$ cat src/rtl/sort_frame_loader.sv
// Front-end loader for the 4-input sorting network: gathers up to four words
// per frame, pads short frames with all-ones, and holds the sorted result
// until the consumer takes it.
module sort_frame_loader #(
  parameter int unsigned WIDTH = 16
) (
  input  logic               clk,
  input  logic               rst,
  input  logic [WIDTH-1:0]   in_data,
  input  logic               in_valid,
  input  logic               in_last,
  output logic               in_ready,
  output logic [WIDTH-1:0]   net_d1,
  output logic [WIDTH-1:0]   net_d2,
  output logic [WIDTH-1:0]   net_d3,
  output logic [WIDTH-1:0]   net_d4,
  input  logic [4*WIDTH-1:0] net_d,
  output logic [4*WIDTH-1:0] out_data,
  output logic [2:0]         out_count,
  output logic               out_valid,
  input  logic               out_ready
);

  // All-ones pad sorts to the top under unsigned ordering.
  localparam logic [WIDTH-1:0] Pad = '1;

  typedef enum logic [1:0] {StFill, StSort, StHold} stateE;

  stateE            stateQ, stateD;
  logic [WIDTH-1:0] slotQ [4];
  logic [1:0]       idxQ;
  logic [2:0]       countQ;
  logic             accept;
  logic             frameDone;
  logic             holdExit;

  // Next-state and handshake decode; in_ready depends on state only.
  always_comb begin
    stateD    = stateQ;
    in_ready  = 1'b0;
    accept    = 1'b0;
    frameDone = 1'b0;
    holdExit  = 1'b0;
    unique case (stateQ)
      StFill: begin
        in_ready  = 1'b1;
        accept    = in_valid;
        frameDone = in_valid && ((idxQ == 2'd3) || in_last);
        if (frameDone) stateD = StSort;
      end
      StSort: stateD = StHold;
      StHold: begin
        holdExit = out_ready;
        if (out_ready) stateD = StFill;
      end
      default: stateD = StFill;
    endcase
  end

  // State register.
  always_ff @(posedge clk or posedge rst) begin
    if (rst) stateQ <= StFill;
    else     stateQ <= stateD;
  end

  // Slot, index and count registers; slots return to pad when the frame is consumed.
  always_ff @(posedge clk or posedge rst) begin
    if (rst) begin
      for (int i = 0; i < 4; i++) slotQ[i] <= Pad;
      idxQ   <= 2'd0;
      countQ <= 3'd0;
    end else if (holdExit) begin
      for (int i = 0; i < 4; i++) slotQ[i] <= Pad;
      idxQ   <= 2'd0;
      countQ <= 3'd0;
    end else if (accept) begin
      slotQ[idxQ] <= in_data;
      countQ      <= countQ + 3'd1;
      // Index freezes on the closing word; it is cleared on hold exit.
      if (!frameDone) idxQ <= idxQ + 2'd1;
    end
  end

  // Output register: captured once per frame, held until the handshake.
  always_ff @(posedge clk or posedge rst) begin
    if (rst) begin
      out_data  <= '0;
      out_count <= 3'd0;
      out_valid <= 1'b0;
    end else if (stateQ == StSort) begin
      out_data  <= net_d;
      out_count <= countQ;
      out_valid <= 1'b1;
    end else if (holdExit) begin
      out_valid <= 1'b0;
    end
  end

  assign net_d1 = slotQ[0];
  assign net_d2 = slotQ[1];
  assign net_d3 = slotQ[2];
  assign net_d4 = slotQ[3];

endmodule

$ cat config.mk
export PLATFORM = asap7
export DESIGN_NAME = sort_frame_loader
export DESIGN_NICKNAME = d
export VERILOG_FILES = /design/src/rtl/sort_frame_loader.sv
export SDC_FILE = /design/constraint.sdc
export NUM_CORES = 1
export LEC_CHECK = 0
export ABC_AREA = 1
export BUFFER_PORTS_ARGS = -buffer_cell BUFx3_ASAP7_75t_R
export CAP_MARGIN = 40
export CORE_MARGIN = 2.5
export CORE_UTILIZATION = 55
export CORNER = TC
export CTS_CLUSTER_SIZE = 28
export DETAILED_ROUTE_END_ITERATION = 7
export HOLD_SLACK_MARGIN = 15.0
export PLACE_DENSITY = 0.89
export SLEW_MARGIN = 40
export SYNTH_ARGS = -nofsm -noshare
export SYNTH_HDL_FRONTEND = slang
export SYNTH_SLANG_ARGS = --single-unit
export TNS_END_PERCENT = 5
$ cat constraint.sdc
# times in ps, capacitances in fF
create_clock -name clk -period 1318 [get_ports clk]
set_input_delay 263.6 -clock clk [delete_from_list [all_inputs] [get_ports clk]]
set_output_delay 263.6 -clock clk [all_outputs]
set_load 5 [all_outputs]
==> flow_summary.yaml, run 1 <==
drt:
  top_layer: "M5"
  drt_pass1_iterations: 4
  m2_length_um: 729
  drtIter0Drc: 184
  via_per_inst: 6.182
  wire_per_inst_um: 2.167
  wl_m3_um: 1060
  routed-via-count: 6775
  m4RoutedLength_um: 370
  detail-route-antenna-nets: 0
  drc: 0
  finalWirelength_um: 2375
sta:
  final.period_utilization_pct: 39.09
  achievable-frequency_ghz: 1.941
  setup_violations: 0
  grt_setup_unrepaired: "no"
  hold_viol_final: 0
  tightestPinTransition_ps: 206.0
  skew_ps: 4.598
  finalWorstPathRequiredPeriod_ps: 515.2
  maxSlewViolCount: 0
  min_setup_slack_post_route_ps: 802.8
  setup-tns-final_ps: 0
  timing.slew.headroom_pct: 35.63
critical_path:
  setup.reg_to_reg.worst_slack_ps: 993
  cp_slowest_stage_delay_ps: 98
  crit_arrival_ps: 252
  cp_num_cells: 3
  worstSetupStartpoint: "stateQ[0]$_DFFE_PP0P_"
  cp_max_stage_cell: "DFFASRHQNx1"
  cp_num_buf_inv: 2
  path_cells: "NAND2x2 -> INVx1 -> BUFx3"
  type_of_element_launching_the_critical_path: "register"
  critPathRequiredTime_ps: 1054
  path_delay_family: "flip-flops"
  critPathMaxFanout: 6
  r2r-start: "stateQ[1]$_DFFE_PP0P_"
  crit_path_end_kind: "primary output"
  critPathCapture: "in_ready"
  reg_to_reg_end: "out_data[34]$_DFFE_PP0P_"
  critPathKind: "register to primary output"
  reg2reg_depth: 5
final_layout:
  drive_gt1_share_pct: 27.64
  antenna_cells: 0
  mostFrequentLayoutCells: "BUFx3 (218), INVx1 (142), DFFASRHQNx1 (139), TIEHIx1 (139), NOR2x1 (122)"
  fillerInstances: 779
  util_after_layout_pct: 75.90
  fin_cells: 1096
  finish.net_count: 1074
  mostFrequentLayoutCell: "BUFx3"
  areaGrowthSynthToFinish_pct: 33.68
synth:
  yosys.cell_types.count: 21
  yosysWarningCount: 1
  postSynthCellCount: 635
  ys_ff_latch: 139
  syn-cell-area_um2: 93.39
  syn_area_per_cell_um2: 0.1471
  ys_seq_area_share_pct: 56.42
die:
  dieArea_um2: 325.1
  dieHeight_um: 18.03
  placeableCoreArea_um2: 164.5
  start_util_pct: 56.78
  die_w_um: 18.03
  core.rowCount: 47
  io-pin-count: 218
placement:
  post-place-cells: 1062
  io_buffers: 217
  gp_routability_congestion: 0.5571
  pre_cts_ws_ps: 811.9
  hpwlAfterDp_um: 1880
status:
  outcome: "completed"
grt:
  grt_overflow: 0
  pin_count_of_the_biggest_net_entering_global_routing: 94
  grt_pass1_vias: 6085
  global_router_s_overall_resource_usage_pct: 8.762
  grt_pass1_wl_um: 3533
power:
  static-leakage-power_uw: 0.08975
  power_density_nw_per_um2: 6082
  ir_worst_vdd_v: 0.001552
clocking:
  tritoncts: "done"
  clock_sink_count: 139
  max-clock-path-buffers: 2
  post_cts.repair.setup_buffers: 0
  cts_hold_buffers: 0
  clockRootBuffer: "BUFx4"
  ctsResizeCount: 0
  worst_setup_hold_path_clk_slew_ps: 15
  cts.htree.levels: 4
  clock_latency_on_the_worst_skew_pair_ps: 82
  cts_made_buffers: 17
worst_hold_path:
  type_of_the_most_critical_hold_path: "register to register"
job:
  timing.max_cap.violations: 0
routing by layer:
| metal | global-route usage (%) | vias up |
|---|---|---|
| M7 | 0 | - |
| M6 | 0 | 0 |
| M5 | 4.747 | 0 |
| M4 | 4.971 | 162 |
| M3 | 16.05 | 562 |
| M2 | 17.74 | 3579 |
| M1 | - | 2472 |
report_power, final:
part | internal (uW) | switching (uW) | total [uW]
clock network | 75.3 | 47.1 | 122
logic | 147 | 232 | 379
registers | 211 | 46.9 | 258
worst register-to-register path: cells and delay by family, from the launching register on:
kind,cells,stage delay [ps]
AO/OA/AOI/OAI,1,23
buffers and inverters,2,89
AND/OR/NAND/NOR,2,108
flip-flops,1,84
cells in the mapped netlist (all sizes together):
master	number	share of area, %
DFFASRHQN	139	56
AO21	82	7.7
AND3	2	0.19
NAND3	3	0.66
TIEHI	1	0.047
NOR2	124	12
INV	147	7.0
AOI21	50	6.2
BUF	27	3.2
OA21	5	0.55
OAI21	21	2.6
AND2	1	0.094
NAND2	33	3.5
flip-flops by register name, summed over array words and instances, names as in the netlist, 3 cells and up:
name and count:
net_d1 16, out_data 64, countQ 3, out_count 3, net_d2 16, net_d3 16, net_d4 16
logic make-up after synthesis:
kind of cell,count (synthesis),share of synthesized area [%]
other cells,1,0.04684
simple gates,163,16.21
flops,139,56.42
buf+inv,174,10.23
compound gates,158,17.10
worst min path at each step:
| stage | startpoint | to | slack, ps | cells past startpoint |
|---|---|---|---|---|
| global route | net_d1[6]$_DFFE_PP1P_ | net_d1[6]$_DFFE_PP1P_ | 58 | 1 |
| floorplan | net_d1[10]$_DFFE_PP1P_ | net_d1[10]$_DFFE_PP1P_ | 55 | 1 |
| global placement | net_d1[11]$_DFFE_PP1P_ | net_d1[11]$_DFFE_PP1P_ | 57 | 1 |
| detailed placement | net_d1[13]$_DFFE_PP1P_ | net_d1[13]$_DFFE_PP1P_ | 57 | 1 |
| CTS | net_d1[6]$_DFFE_PP1P_ | net_d1[6]$_DFFE_PP1P_ | 57 | 1 |
| finish | net_d1[9]$_DFFE_PP1P_ | net_d1[9]$_DFFE_PP1P_ | 56 | 1 |
final cells by class:
cell class,instances,area (um2),area share (%)
Tie cell,139,6.080,4.870
Tap cell,94,2.741,2.196
Clock inverter,4,0.2916,0.2336
Timing Repair Buffer,224,20.46,16.39
Multi-Input combinational cell,321,31.10,24.91
Clock buffer,28,4.899,3.924
Inverter,147,6.576,5.267
Sequential cell,139,52.69,42.21
per-stage QoR:
step	instance area [um2]	power, uW	hold WS [ps]
floorplan	99.42	528.8	54.81
CTS	124.3	760.6	56.73
finish	124.8	759.3	56.26
detailed placement	119.1	638.7	56.76
global placement	118.5	633.2	56.65
global route	124.8	784.3	58.14
(Power assumes the default switching activity.)
==> run 2: changes to the inputs <==
--- a/config.mk
+++ b/config.mk
@@ -9,12 +9,12 @@
 export BUFFER_PORTS_ARGS = -buffer_cell BUFx3_ASAP7_75t_R
 export CAP_MARGIN = 40
 export CORE_MARGIN = 2.5
-export CORE_UTILIZATION = 55
+export CORE_UTILIZATION = 48
 export CORNER = TC
 export CTS_CLUSTER_SIZE = 28
 export DETAILED_ROUTE_END_ITERATION = 7
 export HOLD_SLACK_MARGIN = 15.0
-export PLACE_DENSITY = 0.89
+export PLACE_DENSITY = 0.82
 export SLEW_MARGIN = 40
 export SYNTH_ARGS = -nofsm -noshare
 export SYNTH_HDL_FRONTEND = slang
==> constraint.sdc (replaced) <==
# times in ps, capacitances in fF
create_clock -name clk -period 420 [get_ports clk]
set_input_delay 84 -clock clk [delete_from_list [all_inputs] [get_ports clk]]
set_output_delay 84 -clock clk [all_outputs]
set_load 5 [all_outputs]
==> run 2 against run 1 <==
  * Final cell count grew 1.7%
  * Sequential share of layout area shrank 0.17 points
  * Global-route usage shrank 0.73 points
  * Flip-flop and latch count is the same
  * Count of clock-buffer cells in the layout is the same
  * Routed wire length grew 1.5%
  * Combinational power grew to 3.1 times the previous value
  * Clock power grew to 3.1 times the previous value
  * Largest cell class unchanged
==> flow_summary.yaml, run 2 (synthesis gave the netlist of run 1 again) <==
critical_path:
  reg2reg_depth: 6
  setup.reg_to_reg.worst_slack_ps: 104
  crit_path_end_kind: "primary output"
  critPathMaxFanout: 6
  type_of_element_launching_the_critical_path: "register"
  path_cells: "NAND2x2 -> INVx1 -> BUFx3"
  cp_slowest_stage_delay_ps: 98
  critPathRequiredTime_ps: 336
  critPathKind: "register to primary output"
  reg_to_reg_end: "net_d4[1]$_DFFE_PP1P_"
  cp_max_stage_cell: "DFFASRHQNx1"
  r2r-start: "stateQ[0]$_DFFE_PP0P_"
  crit_arrival_ps: 255
sta:
  grt_setup_unrepaired: "no"
  finalWorstPathRequiredPeriod_ps: 338.7
  maxSlewViolCount: 0
  tightestPinTransition_ps: 133.6
  setup-tns-final_ps: 0
  hold_viol_final: 0
  timing.slew.headroom_pct: 58.25
  final.period_utilization_pct: 80.64
  min_setup_slack_post_route_ps: 81.31
  achievable-frequency_ghz: 2.953
  finalHoldWorstSlack_ps: 19.90
  setup_violations: 0
  skew_ps: 6.285
grt:
  grt_pass1_wl_um: 3600
  global_router_s_overall_resource_usage_pct: 8.034
  pin_count_of_the_biggest_net_entering_global_routing: 82
  grt_overflow: 0
  grt_pass1_vias: 6008
final_layout:
  largest_reg_flops: 64
  fin_cells: 1115
  max_flop_register: "out_data"
  mostFrequentLayoutCell: "BUFx3"
  finish.net_count: 1087
  mostFrequentLayoutCells: "BUFx3 (218), INVx1 (142), DFFASRHQNx1 (139), TIEHIx1 (139), NOR2x1 (122)"
  design_area_um2: 125.3
  antenna_cells: 0
  drive_gt1_share_pct: 28.57
  areaGrowthSynthToFinish_pct: 34.21
drt:
  finalWirelength_um: 2411
  routed-via-count: 6753
  wire_per_inst_um: 2.162
  drtIter0Drc: 179
  drt_pass1_iterations: 4
  detail-route-antenna-nets: 0
  via_per_inst: 6.057
  drc: 0
clocking:
  clockRootBuffer: "BUFx4"
  cts_hold_buffers: 0
  tritoncts: "done"
  clock_latency_on_the_worst_skew_pair_ps: 84
  post_cts.repair.setup_buffers: 0
  cts.htree.levels: 4
  max-clock-path-buffers: 2
  cts_made_buffers: 17
  clock_sink_count: 139
  ctsResizeCount: 0
  worst_setup_hold_path_clk_slew_ps: 15
power:
  power_density_nw_per_um2: 18910
  static-leakage-power_uw: 0.08937
  ir_worst_vdd_v: 0.005357
worst_hold_path:
  hold_crit_depth: 2
  min-delay-start: "net_d[0]"
  hold_path_end: "out_data[0]$_DFFE_PP0P_"
  type_of_the_most_critical_hold_path: "input pin to register"
placement:
  postPlaceCellArea_um2: 119.2
  hpwlAfterDp_um: 1907
  io_buffers: 217
  post-place-cells: 1069
  pre_cts_ws_ps: 106.5
  gp_routability_congestion: 0.5464
die:
  start_util_pct: 49.84
  core.rowCount: 50
  placeableCoreArea_um2: 187.4
  die_w_um: 18.95
  dieArea_um2: 359.0
  dieHeight_um: 18.95
  io-pin-count: 218
status:
  outcome: "completed"
job:
  timing.max_cap.violations: 0
-- run 2: cell types whose count changed in the layout (fill, tap and decap cells not counted), sizes merged --
cell,before,now
BUF,252,265
-- run 2: final cells by class --
| cell class | instances | area (um2) |
|---|---|---|
| Clock buffer | 28 | 4.768 |
| Clock inverter | 4 | 0.3208 |
| Fill cell | 932 | 62.02 |
| Inverter | 147 | 6.576 |
| Multi-Input combinational cell | 321 | 31.10 |
| Sequential cell | 139 | 52.69 |
| Tap cell | 100 | 2.916 |
| Tie cell | 139 | 6.080 |
| Timing Repair Buffer | 237 | 20.88 |
-- run 2: where the power goes --
part | switching (uW) | internal [uW]
sequential | 150 | 661
combinational | 725 | 457
clock | 148 | 229
total | 1020 | 1350
-- run 2: through the flow --
stage               util [%]  power [uW]
finish                 66.89        2370
floorplan                  -        1657
detailed placement     63.63        2009
global route           66.89        2452
global placement       63.63        1994
CTS                    66.35        2384
-- run 2: per-layer routing --
layer / track usage [%] / vias up / routed length (um)
M6: 0 / 0 / 0
M5: 3.912 / 2 / 187
M3: 13.85 / 527 / 1031
M1: - / 2498 / -
M2: 16.97 / 3592 / 789
M4: 5.304 / 134 / 403
M7: 0 / - / 0
-- run 2: how the worst max path moves through the flow --
stage	start	to	cells past startpoint
6_report	stateQ[0]$_DFFE_PP0P_	in_ready	3
5_1_grt	stateQ[0]$_DFFE_PP0P_	in_ready	3
4_1_cts	stateQ[0]$_DFFE_PP0P_	in_ready	3
3_5_place_dp	stateQ[0]$_DFFE_PP0P_	net_d4[6]$_DFFE_PP1P_	6
3_3_place_gp	stateQ[0]$_DFFE_PP0P_	net_d3[9]$_DFFE_PP1P_	6
2_1_floorplan	rst	net_d1[0]$_DFFE_PP1P_	1
-- run 2: worst max-delay path, delay by kind of cell (launching register included) --
| kind | cells | cell delay [ps] |
|---|---|---|
| AND/OR/NAND/NOR | 1 | 31 |
| flip-flops | 1 | 98 |
| buffers and inverters | 2 | 39 |
==> run 3: changes to the inputs <==
--- a/config.mk
+++ b/config.mk
@@ -9,12 +9,12 @@
 export BUFFER_PORTS_ARGS = -buffer_cell BUFx3_ASAP7_75t_R
 export CAP_MARGIN = 40
 export CORE_MARGIN = 2.5
-export CORE_UTILIZATION = 48
+export CORE_UTILIZATION = 53
 export CORNER = TC
 export CTS_CLUSTER_SIZE = 28
 export DETAILED_ROUTE_END_ITERATION = 7
 export HOLD_SLACK_MARGIN = 15.0
-export PLACE_DENSITY = 0.82
+export PLACE_DENSITY = 0.86
 export SLEW_MARGIN = 40
 export SYNTH_ARGS = -nofsm -noshare
 export SYNTH_HDL_FRONTEND = slang
==> constraint.sdc (replaced) <==
# times in ps, capacitances in fF
create_clock -name clk -period 335 [get_ports clk]
set_input_delay 67 -clock clk [delete_from_list [all_inputs] [get_ports clk]]
set_output_delay 67 -clock clk [all_outputs]
set_load 5 [all_outputs]
==> run 3 against run 2 <==
  * Worst hold slack got worse by 0.81 ps
  * Combinational power rose by 29%
  * Final cell count rose by 4.8%
  * Global-route usage rose by 1.2 points
  * Sequential power rose by 26%
  * Clock power rose by 24%
  * Die area fell by 7.0%
  * Sequential share of layout area fell by 1.3 points
  * Non-clock buffer count rose by 57
  * Flip-flop and latch count did not move
  * Critical path type unchanged
==> flow_summary.yaml, run 3 (synthesis gave the netlist of run 1 again) <==
status:
  outcome: "completed"
drt:
  drc: 0
  drt_pass1_iterations: 4
  wire_per_inst_um: 2.204
  routed-via-count: 7160
  via_per_inst: 6.130
  detail-route-antenna-nets: 0
  finalWirelength_um: 2574
  drtIter0Drc: 149
power:
  power.sequential.fraction_pct: 33.9
  power_density_nw_per_um2: 23190
  internal_cell_power_uw: 1687
  clockPowerShare_pct: 15.6
  switching_share_pct: 43.80
  static-leakage-power_uw: 0.09382
  ir_worst_vdd_v: 0.007053
  net-switching-power_uw: 1315
  post-layout-total-power_uw: 3001
  power.share.combinational_pct: 50.5
placement:
  hpwlAfterDp_um: 1881
  io_buffers: 217
  gp_routability_congestion: 0.5521
critical_path:
  critPathKind: "register to primary output"
  cp_slowest_stage_delay_ps: 84
  crit_arrival_ps: 235
  setup.reg_to_reg.worst_slack_ps: 42
  crit_path_end_kind: "primary output"
  r2r-start: "stateQ[0]$_DFFE_PP0P_"
  reg_to_reg_end: "net_d3[4]$_DFFE_PP1P_"
  cp_max_stage_cell: "DFFASRHQNx1"
  path_cells: "NAND2x2 -> INVx1 -> BUFx3"
  type_of_element_launching_the_critical_path: "register"
  critPathRequiredTime_ps: 268
  path_delay_family: "flip-flops"
  reg2reg_depth: 5
  cp_num_buf_inv: 2
  critPathMaxFanout: 4
worst_hold_path:
  type_of_the_most_critical_hold_path: "input pin to asynchronous set/reset pin"
die:
  start_util_pct: 54.46
  dieHeight_um: 18.27
  io-pin-count: 218
  core.rowCount: 48
  placeableCoreArea_um2: 171.5
  dieArea_um2: 333.9
  die_w_um: 18.27
sta:
  timing.slew.headroom_pct: 54.95
  hold_viol_final: 0
  achievable-frequency_ghz: 3.306
  final.period_utilization_pct: 90.28
  finalWorstPathRequiredPeriod_ps: 302.4
  setup-tns-final_ps: 0
  setup_violations: 0
  tightestPinTransition_ps: 144.1
  skew_ps: 4.765
  grt_setup_unrepaired: "no"
  maxSlewViolCount: 0
final_layout:
  mostFrequentLayoutCell: "BUFx3"
  areaGrowthSynthToFinish_pct: 38.61
  max_flop_register: "out_data"
  fillerInstances: 784
  seqCellArea_um2: 52.69
  multi_input_comb_area_um2: 31.10
  largest_reg_flops: 64
  mostFrequentLayoutCells: "BUFx3 (224), INVx1 (142), DFFASRHQNx1 (139), TIEHIx1 (139), NOR2x1 (122)"
  finish.net_count: 1144
  drive_gt1_share_pct: 32.37
  antenna_cells: 0
clocking:
  clock_sink_count: 139
  max-clock-path-buffers: 2
  tritoncts: "done"
  cts.htree.levels: 4
  cts_made_buffers: 17
  post_cts.repair.setup_buffers: 0
  worst_setup_hold_path_clk_slew_ps: 15
  clock_latency_on_the_worst_skew_pair_ps: 83
  clockRootBuffer: "BUFx4"
grt:
  grt_pass1_vias: 6622
  grt_pass1_wl_um: 3895
  global_router_s_overall_resource_usage_pct: 9.253
  grt_overflow: 0
  pin_count_of_the_biggest_net_entering_global_routing: 79
job:
  timing.max_cap.violations: 0
## run 3: cell types whose count changed in the layout (fill, tap and decap cells not counted), sizes merged
cell / before / now
INV: 151 / 156
BUF: 265 / 317
## run 3: how the worst max path moves through the flow
stage,startpoint,end,depth (start not counted)
finish,stateQ[1]$_DFFE_PP0P_,in_ready,3
detailed placement,stateQ[0]$_DFFE_PP0P_,net_d4[2]$_DFFE_PP1P_,5
CTS,stateQ[1]$_DFFE_PP0P_,in_ready,3
floorplan,rst,net_d1[0]$_DFFE_PP1P_,1
global route,stateQ[1]$_DFFE_PP0P_,in_ready,3
global placement,stateQ[0]$_DFFE_PP0P_,net_d3[3]$_DFFE_PP1P_,5
## run 3: per-layer routing
metal  vias up  global-route usage, %  wire length (um)  share of wire, %
M7           -                      0                 0                 0
M6           0                      0                 0                 0
M5           0                  3.466               145               5.6
M4         134                  4.527               364                14
M3         608                  18.18              1237                48
M2        3806                  19.23               826                32
M1        2612                      -                 -                 -
## run 3: what timing repair did
action / in CTS / in global routing
hold endpoints to repair: 66 / 0
gates resized for setup: 0 / 0
hold buffers: 65 / 0
## run 3: cell type report
class	count	area share (%)
inverters	147	5.080
multi-input cells	321	24.03
clock inverters	9	0.5519
repair buffers	294	19.45
well taps	96	2.163
tie cells	139	4.697
clock buffers	23	3.323
flip-flops and latches	139	40.71
## run 3: power by group through the flow
stage / sequential [uW] / combinational, uW / clock (uW)
floorplan: 998 / 1080 / 0
global placement: 1020 / 1490 / 0
detailed placement: 1020 / 1500 / 0
CTS: 1010 / 1520 / 472
global route: 1030 / 1580 / 488
finish: 1020 / 1520 / 469
## run 3: tightest hold or removal path: stages
cell and delay [ps]:
BUFx2 15, BUFx3 18, INVx4 34
## run 3: metrics by stage
step                hold WS [ps]  area [um2]  setup WS [ps]  instances  utilization (%)
finish                     19.09       129.4          32.56       1168            75.49
CTS                        17.07       129.4          28.35       1168            75.49
detailed placement         56.69       119.7          48.66       1071            69.80
floorplan                  54.81       99.45          53.55        773                -
global placement           56.36       119.7          54.66       1071            69.80
global route               15.20       129.4          21.51       1168            75.49
